File: config.mk
export PLATFORM = ihp-sg13g2
export DESIGN_NAME = pipe_ctrl
export DESIGN_NICKNAME = d
export VERILOG_FILES = /design/src/rtl/pipe_ctrl_pkg.sv /design/src/rtl/pipe_ctrl_fwd_sel.sv /design/src/rtl/pipe_ctrl.sv
export SDC_FILE = /design/constraint.sdc
export NUM_CORES = 1
export LEC_CHECK = 0
export BUFFER_PORTS_ARGS = -buffer_cell sg13g2_buf_2
export CAP_MARGIN = 20
export CORE_MARGIN = 20
export CORE_UTILIZATION = 54
export DETAILED_ROUTE_END_ITERATION = 16
export PLACE_DENSITY = 0.82
export SETUP_SLACK_MARGIN = 0.4
export SLEW_MARGIN = 40
export SYNTH_ARGS = -nofsm -noshare
export SYNTH_HDL_FRONTEND = slang
export SYNTH_SLANG_ARGS = --single-unit
File: constraint.sdc
create_clock -name clk -period 1.8 [get_ports clk]
set_clock_uncertainty 0.1 [all_clocks]
set_input_delay 0.36 -clock clk [delete_from_list [all_inputs] [get_ports clk]]
set_output_delay 0.36 -clock clk [all_outputs]
set_load 0.01 [all_outputs]
File: src/rtl/pipe_ctrl_pkg.sv
// Shared definitions for the pipeline controller: FSM state encodings and
// operand-forward select codes.
package pipe_ctrl_pkg;

  typedef enum logic [1:0] {
    RUN     = 2'd0,
    FLUSH   = 2'd1,
    MEMWAIT = 2'd2
  } state_e;

  localparam logic [1:0] FWD_RF  = 2'b00;
  localparam logic [1:0] FWD_MEM = 2'b01;
  localparam logic [1:0] FWD_EX  = 2'b10;

  localparam logic [15:0] STALL_CNT_MAX = 16'hFFFF;
  localparam logic [7:0]  WD_LIMIT      = 8'd255;

endpackage

File: src/rtl/pipe_ctrl_fwd_sel.sv
// Forward-select compare for one EX operand; a load in EX cannot forward
// because its data is not yet available.
module fwd_sel
  import pipe_ctrl_pkg::*;
(
  input  logic [2:0] src,
  input  logic [2:0] ex_rd,
  input  logic       ex_regwrite,
  input  logic       ex_memread,
  input  logic [2:0] mem_rd,
  input  logic       mem_regwrite,
  output logic [1:0] sel
);

  always_comb begin
    sel = FWD_RF;
    if (ex_regwrite && !ex_memread && (src == ex_rd)) begin
      sel = FWD_EX;
    end else if (mem_regwrite && (src == mem_rd)) begin
      sel = FWD_MEM;
    end
  end

endmodule

File: src/rtl/pipe_ctrl.sv
// Pipeline hazard controller: stall/flush decode, registered operand
// forwarding selects, stall counter and data-memory watchdog.
module pipe_ctrl
  import pipe_ctrl_pkg::*;
(
  input  logic        clk,
  input  logic        rst,
  input  logic [2:0]  id_rs,
  input  logic [2:0]  id_rt,
  input  logic        id_use_rs,
  input  logic        id_use_rt,
  input  logic [2:0]  ex_rd,
  input  logic        ex_regwrite,
  input  logic        ex_memread,
  input  logic [2:0]  mem_rd,
  input  logic        mem_regwrite,
  input  logic        ex_redirect,
  input  logic        imem_stall,
  input  logic        dmem_stall,
  output logic [1:0]  forwardA,
  output logic [1:0]  forwardB,
  output logic        pc_we,
  output logic        ifid_we,
  output logic        idex_we,
  output logic        exmem_we,
  output logic        ifid_flush,
  output logic        idex_bubble,
  output logic [15:0] stall_cnt,
  output logic        err
);

  state_e      state_q, state_d;
  logic [1:0]  fwd_a_q, fwd_b_q;
  logic [1:0]  fwd_a_sel, fwd_b_sel;
  logic [15:0] stall_cnt_q;
  logic [7:0]  wd_cnt_q;
  logic        err_q;
  logic        load_use;
  logic        pc_we_dec, ifid_we_dec, idex_we_dec, exmem_we_dec;
  logic        ifid_flush_dec, idex_bubble_dec;

  fwd_sel u_fwd_a (
    .src          (id_rs),
    .ex_rd        (ex_rd),
    .ex_regwrite  (ex_regwrite),
    .ex_memread   (ex_memread),
    .mem_rd       (mem_rd),
    .mem_regwrite (mem_regwrite),
    .sel          (fwd_a_sel)
  );

  fwd_sel u_fwd_b (
    .src          (id_rt),
    .ex_rd        (ex_rd),
    .ex_regwrite  (ex_regwrite),
    .ex_memread   (ex_memread),
    .mem_rd       (mem_rd),
    .mem_regwrite (mem_regwrite),
    .sel          (fwd_b_sel)
  );

  assign load_use = ex_memread & ex_regwrite &
                    ((id_use_rs & (id_rs == ex_rd)) | (id_use_rt & (id_rt == ex_rd)));

  // MEMWAIT with the stall released evaluates exactly like RUN.
  always_comb begin
    state_d         = RUN;
    pc_we_dec       = 1'b1;
    ifid_we_dec     = 1'b1;
    idex_we_dec     = 1'b1;
    exmem_we_dec    = 1'b1;
    ifid_flush_dec  = 1'b0;
    idex_bubble_dec = 1'b0;
    if (dmem_stall) begin
      pc_we_dec    = 1'b0;
      ifid_we_dec  = 1'b0;
      idex_we_dec  = 1'b0;
      exmem_we_dec = 1'b0;
      state_d      = MEMWAIT;
    end else if (state_q == FLUSH) begin
      if (imem_stall) begin
        pc_we_dec      = 1'b0;
        ifid_flush_dec = 1'b1;
      end
    end else if (ex_redirect) begin
      ifid_flush_dec  = 1'b1;
      idex_bubble_dec = 1'b1;
      state_d         = FLUSH;
    end else if (load_use) begin
      pc_we_dec       = 1'b0;
      ifid_we_dec     = 1'b0;
      idex_bubble_dec = 1'b1;
    end else if (imem_stall) begin
      pc_we_dec      = 1'b0;
      ifid_flush_dec = 1'b1;
    end
  end

  // Enables read as 1 while reset is held, whatever the inputs are doing.
  assign pc_we       = ~rst | pc_we_dec;
  assign ifid_we     = ~rst | ifid_we_dec;
  assign idex_we     = ~rst | idex_we_dec;
  assign exmem_we    = ~rst | exmem_we_dec;
  assign ifid_flush  = rst & ifid_flush_dec;
  assign idex_bubble = rst & idex_bubble_dec;

  always_ff @(posedge clk or negedge rst) begin
    if (!rst) begin
      state_q     <= RUN;
      fwd_a_q     <= FWD_RF;
      fwd_b_q     <= FWD_RF;
      stall_cnt_q <= 16'd0;
      wd_cnt_q    <= 8'd0;
      err_q       <= 1'b0;
    end else begin
      state_q <= state_d;
      if (idex_we) begin
        fwd_a_q <= idex_bubble ? FWD_RF : fwd_a_sel;
        fwd_b_q <= idex_bubble ? FWD_RF : fwd_b_sel;
      end
      if (!pc_we && (stall_cnt_q != STALL_CNT_MAX)) begin
        stall_cnt_q <= stall_cnt_q + 16'd1;
      end
      if (state_q == MEMWAIT) begin
        if (wd_cnt_q != WD_LIMIT) begin
          wd_cnt_q <= wd_cnt_q + 8'd1;
        end
        if (wd_cnt_q == WD_LIMIT - 8'd1) begin
          err_q <= 1'b1;
        end
      end else begin
        wd_cnt_q <= 8'd0;
      end
    end
  end

  assign forwardA  = fwd_a_q;
  assign forwardB  = fwd_b_q;
  assign stall_cnt = stall_cnt_q;
  assign err       = err_q;

endmodule

After elaboration in Yosys (flattened, before gate mapping)
Cells that the tools add are included. Widths: inputs -> output; s select.

Add/sub/neg operators: 2. Multiply operators: 0. Div/mod/pow operators: 0. Magnitude comparators: 0. Eq/ne operators: 10. Shift operators: 0. Muxes and demuxes: 30. Bitwise logic cells: 11. Reductions and logical operators: 9.

Operators with widths (count): $mux 1 (23); $add 16x1->16 const B (1); $mux 8 (2); $ne 16x16->1 const B (1); $eq 3x3->1 (4); $mux 2 (5); $add 8x1->8 const B (1); $eq 8x8->1 const B (1); $ne 8x8->1 const B (1); $and 1x1->1 (6); $logic_and 1x1->1 (6); $or 1x1->1 (4); $eq 2x1->1 const B (1); $eq 2x2->1 const B (1); $logic_not 1->1 (2); $ne 2x1->1 const B (1); $reduce_and 2->1 (1); $not 1->1 (1).

Flip-flop bits (word level): 31. Bits in latches: 0. Bits in writable memories: 0. Bits in read-only memories: 0. Input port bits: 22. Output and inout bits: 27. Word-level logic and storage cells: 68. Memories kept: 0.

Depth between registers and ports, before layout
Gate-level depths: netlist (run 1).

Word-level depth: 11. Mapped depth: 7. Gate-level depth less buffers: 5.

Cells and area by module
Synthesis (run 1) repeated with hierarchy kept, for this count alone.

Cells, all modules: 181. Area total of the unflattened synthesis: 3155.2 µm².

By module, submodules not included: pipe_ctrl (times used 1, cells each 161, area an instance 2883.0 µm², seq. area each 1518.7 µm²); fwd_sel (times used 2, cells each 10, area an instance 136.1 µm², seq. area each 0.0 µm²).

Worst setup path before layout (run 1)
Ideal clock, no wire load.

Path type: input -> output. Start point: input ex_rd[1]. End point: output idex_bubble. Arrival: 1.071 ns. Data required time: 1.340 ns. Slack: 0.269 ns. Cell stages on the path: 5. Path buffers: 0. Cell sequence: xor2_1 > or4_2 > and2_1 > o21ai_1 > nor2b_1.

Cells in the longest elaborated chain, start to end: 9. Elaborated cells on any way between the ends: 11. Those cells by class: 2 x eq/ne; 4 x mux; 5 x bitwise.

Ends and longest elaborated chain: start: declaration (line pipe_ctrl.sv:12) `input logic [2:0] ex_rd,`; $eq 3x3->1 (line pipe_ctrl.sv:63) `((id_use_rs & (id_rs == ex_rd)) | (id_use_rt & (id_rt == ex_rd)));`; $and 1x1->1 (line pipe_ctrl.sv:63); $or 1x1->1 (*) (line pipe_ctrl.sv:63); $and 1x1->1 (*) (line pipe_ctrl.sv:62) `assign load_use = ex_memread & ex_regwrite &`; $mux 1 (*) (line pipe_ctrl.sv:89) `end else if (load_use) begin`; $mux 1 (*) (line pipe_ctrl.sv:85) `end else if (ex_redirect) begin`; $mux 1 (*) (line pipe_ctrl.sv:80) `end else if (state_q == FLUSH) begin`; $mux 1 (*) (line pipe_ctrl.sv:74) `if (dmem_stall) begin`; $and 1x1->1 (*) (line pipe_ctrl.sv:105) `assign idex_bubble = rst & idex_bubble_dec;`; end: declaration (line pipe_ctrl.sv:27) `output logic idex_bubble,`.

Every way passes the cells marked *; elsewhere a longest branch is shown, timed or not.

Worst setup path after layout (run 1)
Start point: input id_rt[0]. End point: output ifid_flush.

Cells in the longest elaborated chain, start to end: 9.

Ends and longest elaborated chain: start: declaration (line pipe_ctrl.sv:9) `input logic [2:0] id_rt,`; $eq 3x3->1 (line pipe_ctrl.sv:63); $and 1x1->1 (line pipe_ctrl.sv:63); $or 1x1->1 (line pipe_ctrl.sv:63); $and 1x1->1 (line pipe_ctrl.sv:62); $mux 1 (line pipe_ctrl.sv:89); $mux 1 (line pipe_ctrl.sv:85); $mux 1 (line pipe_ctrl.sv:80); $mux 1 (line pipe_ctrl.sv:74); $and 1x1->1 (line pipe_ctrl.sv:104) `assign ifid_flush = rst & ifid_flush_dec;`; end: declaration (line pipe_ctrl.sv:26) `output logic ifid_flush,`.

No other way between the ends.

==> insert_results.sql, run 1 <==
INSERT INTO impl_metrics (metric_group, metric, value, unit) VALUES
('outcome', 'status', 'finished, final reports clean', ''),
('routing', 'drtIter0Drc', '82', ''),
('critical_path', 'criticalPathCategory', 'input port to primary output', ''),
('sta', 'worst_max_slew_margin_expressed_relative_to_the_limit', '88.4', '%'),
('global_route', 'grt_remaining_overflow', '0', ''),
('floorplanning', 'well_tap_count', '0', ''),
('clocking', 'clk_latency', '0.22', 'ns'),
('routing', 'drcViolationCount', '0', ''),
('routing', 'firstDrtPassIters', '4', ''),
('critical_path', 'crit_path_end_kind', 'primary output', ''),
('critical_path', 'crit_path_max_fanout', '4', ''),
('routing', 'detail_route.wirelength', '7.30', 'mm'),
('min_path', 'hold_class', 'flop to flop', ''),
('sta', 'setup_repair_after_global_routing_missed_its_margin', 'true', ''),
('floorplanning', 'boundaryPins', '49', ''),
('yosys', 'yosysTopAreaCell', 'dfrbpq_1', ''),
('critical_path', 'timing.reg2reg.worst_path_depth', '5', ''),
('routing', 'route.vias.total', '1797', ''),
('global_route', 'grt_start_max_net_pins', '9', ''),
('global_route', 'globalRouteTotalUtil', '7.17', '%'),
('min_path', 'hold-path-cell-count', '2', ''),
('floorplanning', 'floorplan.initialDensity', '59.0', '%'),
('floorplanning', 'dieArea', '0.0140', 'mm2'),
('clocking', 'clk_transition_reported_paths', '0.04', 'ns'),
('yosys', 'mappedNetlistNets', '226', ''),
('clocking', 'cts-root-buf', 'buf_4', ''),
('global_route', 'via_count_of_the_first_global_routing_pass', '1695', ''),
('clocking', 'clockBufferDepth', '2', ''),
('yosys', 'synth_cell_area', '0.00329', 'mm2'),
('routing', 'via_per_inst', '5.99', ''),
('global_route', 'antenna_found_initial', '0', ''),
('finish', 'post_route_cells_drive_above_1_share', '27.3', '%'),
('sta', 'fin_hold_ws', '0.199', 'ns'),
('sta', 'final.min_clock_period', '1.71', 'ns'),
('pwr', 'post-layout-total-power', '1.71', 'mW'),
('floorplanning', 'chipHeight', '118', 'um'),
('global_route', 'wire_length_of_the_first_global_routing_pass', '10.8', 'mm'),
('routing', 'ant_nets', '0', ''),
('finish', 'final_cell_mix', '47 x buf_2, 35 x buf_1, 31 x dfrbpq_1', ''),
('sta', 'final_max_slew_viol_count', '0', ''),
('sta', 'clock.fmax', '584', 'MHz'),
('clocking', 'cts.sinks', '31', ''),
('sta', 'number_of_max_fanout_violations_in_the_final_report', '0', ''),
('floorplanning', 'core_region_area', '0.00558', 'mm2'),
('sta', 'tns', '0', 'ns'),
('yosys', 'syn-instance-count', '204', ''),
('yosys', 'netlist-cell-type-count', '31', ''),
('critical_path', 'timing.critical_path.cells', 'buf_16 -> xor2_1 -> buf_1 -> or4_2 -> and2_2 -> o21ai_1 -> a21oi_2 -> buf_2', ''),
('pwr', 'power_density', '395', 'mW/mm2'),
('clocking', 'numCtsBuffers', '9', ''),
('critical_path', 'critical_path.slowest_cell', 'or4_2', ''),
('yosys', 'postSynthAreaPerCell', '16.2', 'um2'),
('place', 'placement.io_buffers', '48', ''),
('sta', 'hold_viol', '0', ''),
('pwr', 'p_leak', '110', 'nW'),
('clocking', 'tritoncts', 'done', ''),
('floorplanning', 'die_w', '118', 'um'),
('finish', 'insertedDiodeCount', '0', ''),
('sta', 'tightest_slew', '0.292', 'ns'),
('yosys', 'synth-warning-count', '1', ''),
('critical_path', 'critical_path_arrival', '1.25', 'ns'),
('critical_path', 'critPathRequiredTime', '1.34', 'ns'),
('yosys', 'ys_top_cells_by_area', 'dfrbpq_1 46%, o21ai_1 6.1%, xor2_1 4.8%', ''),
('sta', 'setup_viol_count_final', '0', ''),
('finish', 'design.final.nets', '323', ''),
('finish', 'layout.cells.most_common', 'buf_2', ''),
('yosys', 'post-synth-top-area-fraction', '46.1', '%'),
('place', 'detailedPlacementHpwl', '5.01', 'mm'),
('pwr', 'worst_ir_drop_vdd', '10.2', 'mV'),
('place', 'post_placement_setup_slack', '0.0797', 'ns'),
('yosys', 'yosys_register_bits', '31', ''),
('sta', 'final.period_utilization', '95.1', '%'),
('sta', 'post_route_worst_setup_slack', '0.0874', 'ns'),
('job', 'max_cap_viol_count', '0', ''),
('yosys', 'yosysSeqAreaShare', '46.1', '%'),
('place', 'place.gp.congestion', '0.583', ''),
('critical_path', 'critPathMaxStageDelay', '0.24', 'ns'),
('critical_path', 'cp-start-kind', 'input port', ''),
('routing', 'drt-wirelength-per-cell', '24.3', 'um'),
('clocking', 'htree_levels', '3', ''),
('finish', 'synthToLayoutAreaGrowth', '31.7', '%'),
('floorplanning', 'placementRows', '19', '');
where the power goes:
group          internal, mW  total, mW  switching [mW]
Clock                 0.184      0.339           0.155
Sequential             1.02       1.08          0.0567
Combinational         0.150      0.299           0.148
flip-flops by register name, summed over array words and instances, names as in the netlist:
| name | flops |
|---|---|
| err | 1 |
| forwardA | 2 |
| forwardB | 2 |
| stall_cnt | 16 |
| state_q | 2 |
| wd_cnt_q | 8 |
worst paths after layout:
| check | from | to | slack, ns |
|---|---|---|---|
| setup / recovery | id_rt[0] | ifid_flush | 0.09 |
| hold / removal | wd_cnt_q[3] | wd_cnt_q[3] | 0.20 |
| setup reg to reg | state_q[1] | stall_cnt[4] | 0.46 |
| hold reg to reg | wd_cnt_q[3] | wd_cnt_q[3] | 0.20 |
| max in group asynchronous | rst | stall_cnt[15] | 0.79 |
| min in group asynchronous | rst | stall_cnt[5] | 0.28 |
metal layers:
metal	up-vias	GRT usage (%)	routed length, um
Metal1	943	-	-
Metal2	807	19.8	4250
Metal3	47	9.70	2770
Metal4	0	0.546	287
Metal5	-	0	0
synthesized netlist by cell type:
cell / count
nand2_1: 13
mux2_1: 5
a21o_1: 2
buf_4: 1
nand4_1: 6
or2_1: 2
a22oi_1: 3
a21oi_1: 8
o21ai_1: 22
nand2b_2: 1
or4_2: 1
nand2b_1: 4
dfrbpq_1: 31
buf_1: 2
nor2_1: 10
a21oi_2: 2
nor4_1: 2
and3_1: 2
nor3_2: 2
a221oi_1: 5
and4_1: 3
xor2_1: 11
nor3_1: 9
xnor2_1: 9
and2_1: 10
inv_1: 11
buf_2: 2
nor2b_1: 8
nand3_1: 15
nand3b_1: 1
nor4_2: 1
kinds of logic after synthesis:
group           after synthesis  synth area share (%)
xor+xnor                     20                  8.81
buf+inv                      16                  3.25
flops                        31                  46.1
compound gates               42                  13.1
mux                           5                  2.75
simple gates                 90                  26.0
worst max-delay path, delay by kind of cell:
kind	cells	cell delay, ns
AOI/OAI and AO/OA	2	0.20
xor gates and xnor gates	1	0.11
buffers and inverters	3	0.23
and+or+nand+nor	2	0.36
final cells by class:
class                           count  area [um2]
Clock buffer                        9         131
Clock inverter                      1        5.44
Fill cell                         227        1240
Inverter                           11        61.7
Multi-Input combinational cell    157        1710
Sequential cell                    31        1520
Timing Repair Buffer               91         918
timing repair:
item	CTS	global route
pin swaps	5	15
hold buffers	0	0
setup buffers	18	14
resized for setup	7	14
endpoints found under the setup margin	8	17
per-stage QoR:
step	area (um2)	instances	utilization, %
after CTS	4140	286	74.1
after floorplan	3310	204	-
after global placement	3780	258	67.7
after global routing	4340	300	77.7
after detailed placement	3780	258	67.7
final	4340	300	77.7
Note: power is estimated with default switching activity, not from simulation.
==> run 2: changes to the inputs <==
CORE_MARGIN = default   (was 20)
==> run 2 against run 1 <==
Compared with the run above: utilization down 6.9 points; cell count down 6.0%; hold slack worse by 0.017 ns; maximum frequency about the same; setup slack about the same; die area down 8.3%; sequential share of layout area up 1.5 points; largest power group unchanged; first-iteration DRC count up 20%; sequential cell count unchanged; via count down 5.7%; non-clock buffer count down 18; wire length down 12%.
==> insert_results.sql, run 2 (synthesis gave the netlist of run 1 again) <==
INSERT INTO impl_metrics (metric_group, metric, value, unit) VALUES
('min_path', 'min_from', 'state_q[1]', ''),
('critical_path', 'critPathMaxStageDelay', '0.27', 'ns'),
('clocking', 'cts-root-buf', 'buf_4', ''),
('pwr', 'power_density', '405', 'mW/mm2'),
('place', 'detailedPlacementHpwl', '4.83', 'mm'),
('pwr', 'post-layout-total-power', '1.68', 'mW'),
('sta', 'clock.fmax', '584', 'MHz'),
('finish', 'final.fill_count', '265', ''),
('global_route', 'antenna_found_initial', '0', ''),
('clocking', 'clk_transition_reported_paths', '0.04', 'ns'),
('finish', 'largest_reg_flops', '16', ''),
('finish', 'layout.cells.most_common', 'buf_2', ''),
('routing', 'metal3WireLength', '2.87', 'mm'),
('pwr', 'worst_ir_drop_vdd', '2.57', 'mV'),
('routing', 'drtIter0Drc', '98', ''),
('sta', 'final_max_slew_viol_count', '0', ''),
('floorplanning', 'core_region_area', '0.00588', 'mm2'),
('sta', 'tightest_slew', '0.228', 'ns'),
('floorplanning', 'placementRows', '20', ''),
('sta', 'setup_viol_count_final', '0', ''),
('global_route', 'grt_start_max_net_pins', '9', ''),
('sta', 'final.period_utilization', '95.2', '%'),
('critical_path', 'timing.reg2reg.worst_path_depth', '7', ''),
('sta', 'number_of_max_fanout_violations_in_the_final_report', '0', ''),
('routing', 'drcViolationCount', '0', ''),
('critical_path', 'destination_of_the_worst_register_to_register_timing_path', 'stall_cnt[13]', ''),
('min_path', 'hold_class', 'flop to flop', ''),
('floorplanning', 'chipHeight', '113', 'um'),
('critical_path', 'criticalPathCategory', 'input port to primary output', ''),
('sta', 'fin_hold_ws', '0.181', 'ns'),
('sta', 'tns', '0', 'ns'),
('routing', 'firstDrtPassIters', '4', ''),
('clocking', 'htree_levels', '3', ''),
('sta', 'final.min_clock_period', '1.71', 'ns'),
('floorplanning', 'boundaryPins', '49', ''),
('clocking', 'clockBufferDepth', '2', ''),
('place', 'post_dp_cell_area', '0.00377', 'mm2'),
('place', 'placement.io_buffers', '48', ''),
('clocking', 'cts.sinks', '31', ''),
('floorplanning', 'floorplan.initialDensity', '56.0', '%'),
('global_route', 'globalRouteTotalUtil', '7.14', '%'),
('routing', 'via_per_inst', '6.01', ''),
('finish', 'insertedDiodeCount', '0', ''),
('critical_path', 'rr_startpoint', 'stall_cnt[3]', ''),
('min_path', 'worst_hold_path.endpoint', 'wd_cnt_q[5]', ''),
('global_route', 'via_count_of_the_first_global_routing_pass', '1714', ''),
('clocking', 'numCtsBuffers', '9', ''),
('critical_path', 'timing.critical_path.cells', 'buf_16 -> xor2_1 -> or4_2 -> buf_4 -> buf_8 -> a21o_1 -> nand2_2 -> inv_2 -> buf_2', ''),
('routing', 'routed_length_on_metal2', '3.44', 'mm'),
('routing', 'drt-wirelength-per-cell', '22.8', 'um'),
('finish', 'post_route_cells_drive_above_1_share', '28.7', '%'),
('clocking', 'clk_latency', '0.22', 'ns'),
('routing', 'route.vias.total', '1695', ''),
('sta', 'setup_repair_after_global_routing_missed_its_margin', 'true', ''),
('routing', 'detail_route.wirelength', '6.42', 'mm'),
('critical_path', 'critical_path.slowest_cell', 'or4_2', ''),
('finish', 'final_cell_mix', '48 x buf_2, 31 x dfrbpq_1, 22 x o21ai_1', ''),
('critical_path', 'cp-start-kind', 'input port', ''),
('job', 'max_cap_viol_count', '0', ''),
('finish', 'synthToLayoutAreaGrowth', '26.3', '%'),
('critical_path', 'ff_to_ff_setup_slack', '0.53', 'ns'),
('outcome', 'status', 'finished, final reports clean', ''),
('finish', 'design.final.nets', '305', ''),
('sta', 'worst_max_slew_margin_expressed_relative_to_the_limit', '90.9', '%'),
('floorplanning', 'dieArea', '0.0128', 'mm2'),
('critical_path', 'critPathRequiredTime', '1.34', 'ns'),
('routing', 'ant_nets', '0', ''),
('routing', 'metal4_wirelength_from_detailed_routing', '123', 'um'),
('pwr', 'p_leak', '137', 'nW'),
('critical_path', 'crit_path_end_kind', 'primary output', ''),
('global_route', 'grt_remaining_overflow', '0', ''),
('min_path', 'hold-path-cell-count', '2', ''),
('sta', 'hold_viol', '0', ''),
('floorplanning', 'die_w', '113', 'um'),
('floorplanning', 'well_tap_count', '0', ''),
('finish', 'final_standard_cell_area_without_fillers', '0.00416', 'mm2'),
('critical_path', 'critical_path_arrival', '1.25', 'ns'),
('global_route', 'wire_length_of_the_first_global_routing_pass', '10.1', 'mm'),
('place', 'place.gp.congestion', '0.558', ''),
('clocking', 'tritoncts', 'done', ''),
('critical_path', 'crit_path_max_fanout', '3', '');
==> run 2: worst max path at each step <==
stage	startpoint	end	slack [ns]
final	id_rt[1]	pc_we	0.09
after global routing	id_rt[1]	pc_we	0.05
after CTS	id_rt[1]	idex_bubble	0.13
after detailed placement	ex_rd[1]	idex_bubble	0.07
after global placement	ex_rd[1]	idex_bubble	0.11
after floorplan	ex_rd[1]	idex_bubble	0.29
==> run 2: stage by stage <==
| stage | setup slack (ns) | utilization (%) | instances |
|---|---|---|---|
| finish | 0.0870 | 70.8 | 282 |
| global route | 0.0519 | 70.8 | 282 |
| CTS | 0.127 | 68.1 | 271 |
| detailed placement | 0.0708 | 64.2 | 257 |
| global placement | 0.105 | 64.2 | 257 |
| floorplan | 0.288 | - | 204 |
==> run 2: timing repair <==
action / 4_1_cts / 5_1_grt
pin swaps: 6 / 13
gates resized for setup: 5 / 8
setup buffers: 4 / 11
hold buffers: 0 / 0
setup endpoints to repair: 7 / 13
==> run 2: routing by layer <==
| metal | share of wire, % | track usage (%) | vias to the layer above |
|---|---|---|---|
| Metal3 | 45 | 11.6 | 27 |
| Metal2 | 53 | 17.7 | 766 |
| Metal5 | 0 | 0 | - |
| Metal4 | 1.9 | 0 | 0 |
| Metal1 | - | - | 902 |
==> run 2: area by class of cell <==
cell class	instances	area, um2	area share (%)
Clock buffer	9	131	3.14
Sequential cell	31	1520	36.5
Multi-Input combinational cell	157	1710	41.1
Clock inverter	1	5.44	0.131
Timing Repair Buffer	73	733	17.6
Inverter	11	61.7	1.48
==> run 2: worst max-delay path: cells and delay by family <==
kind	cells	cell delay (ns)
AND/OR/NAND/NOR	2	0.33
XOR/XNOR	1	0.11
buffers and inverters	5	0.33
AO/OA/AOI/OAI	1	0.13
==> run 2: where the power goes <==
part,switching (mW),internal (mW)
Combinational,0.131,0.136
Clock,0.158,0.184
Sequential,0.0549,1.02
Total,0.344,1.34
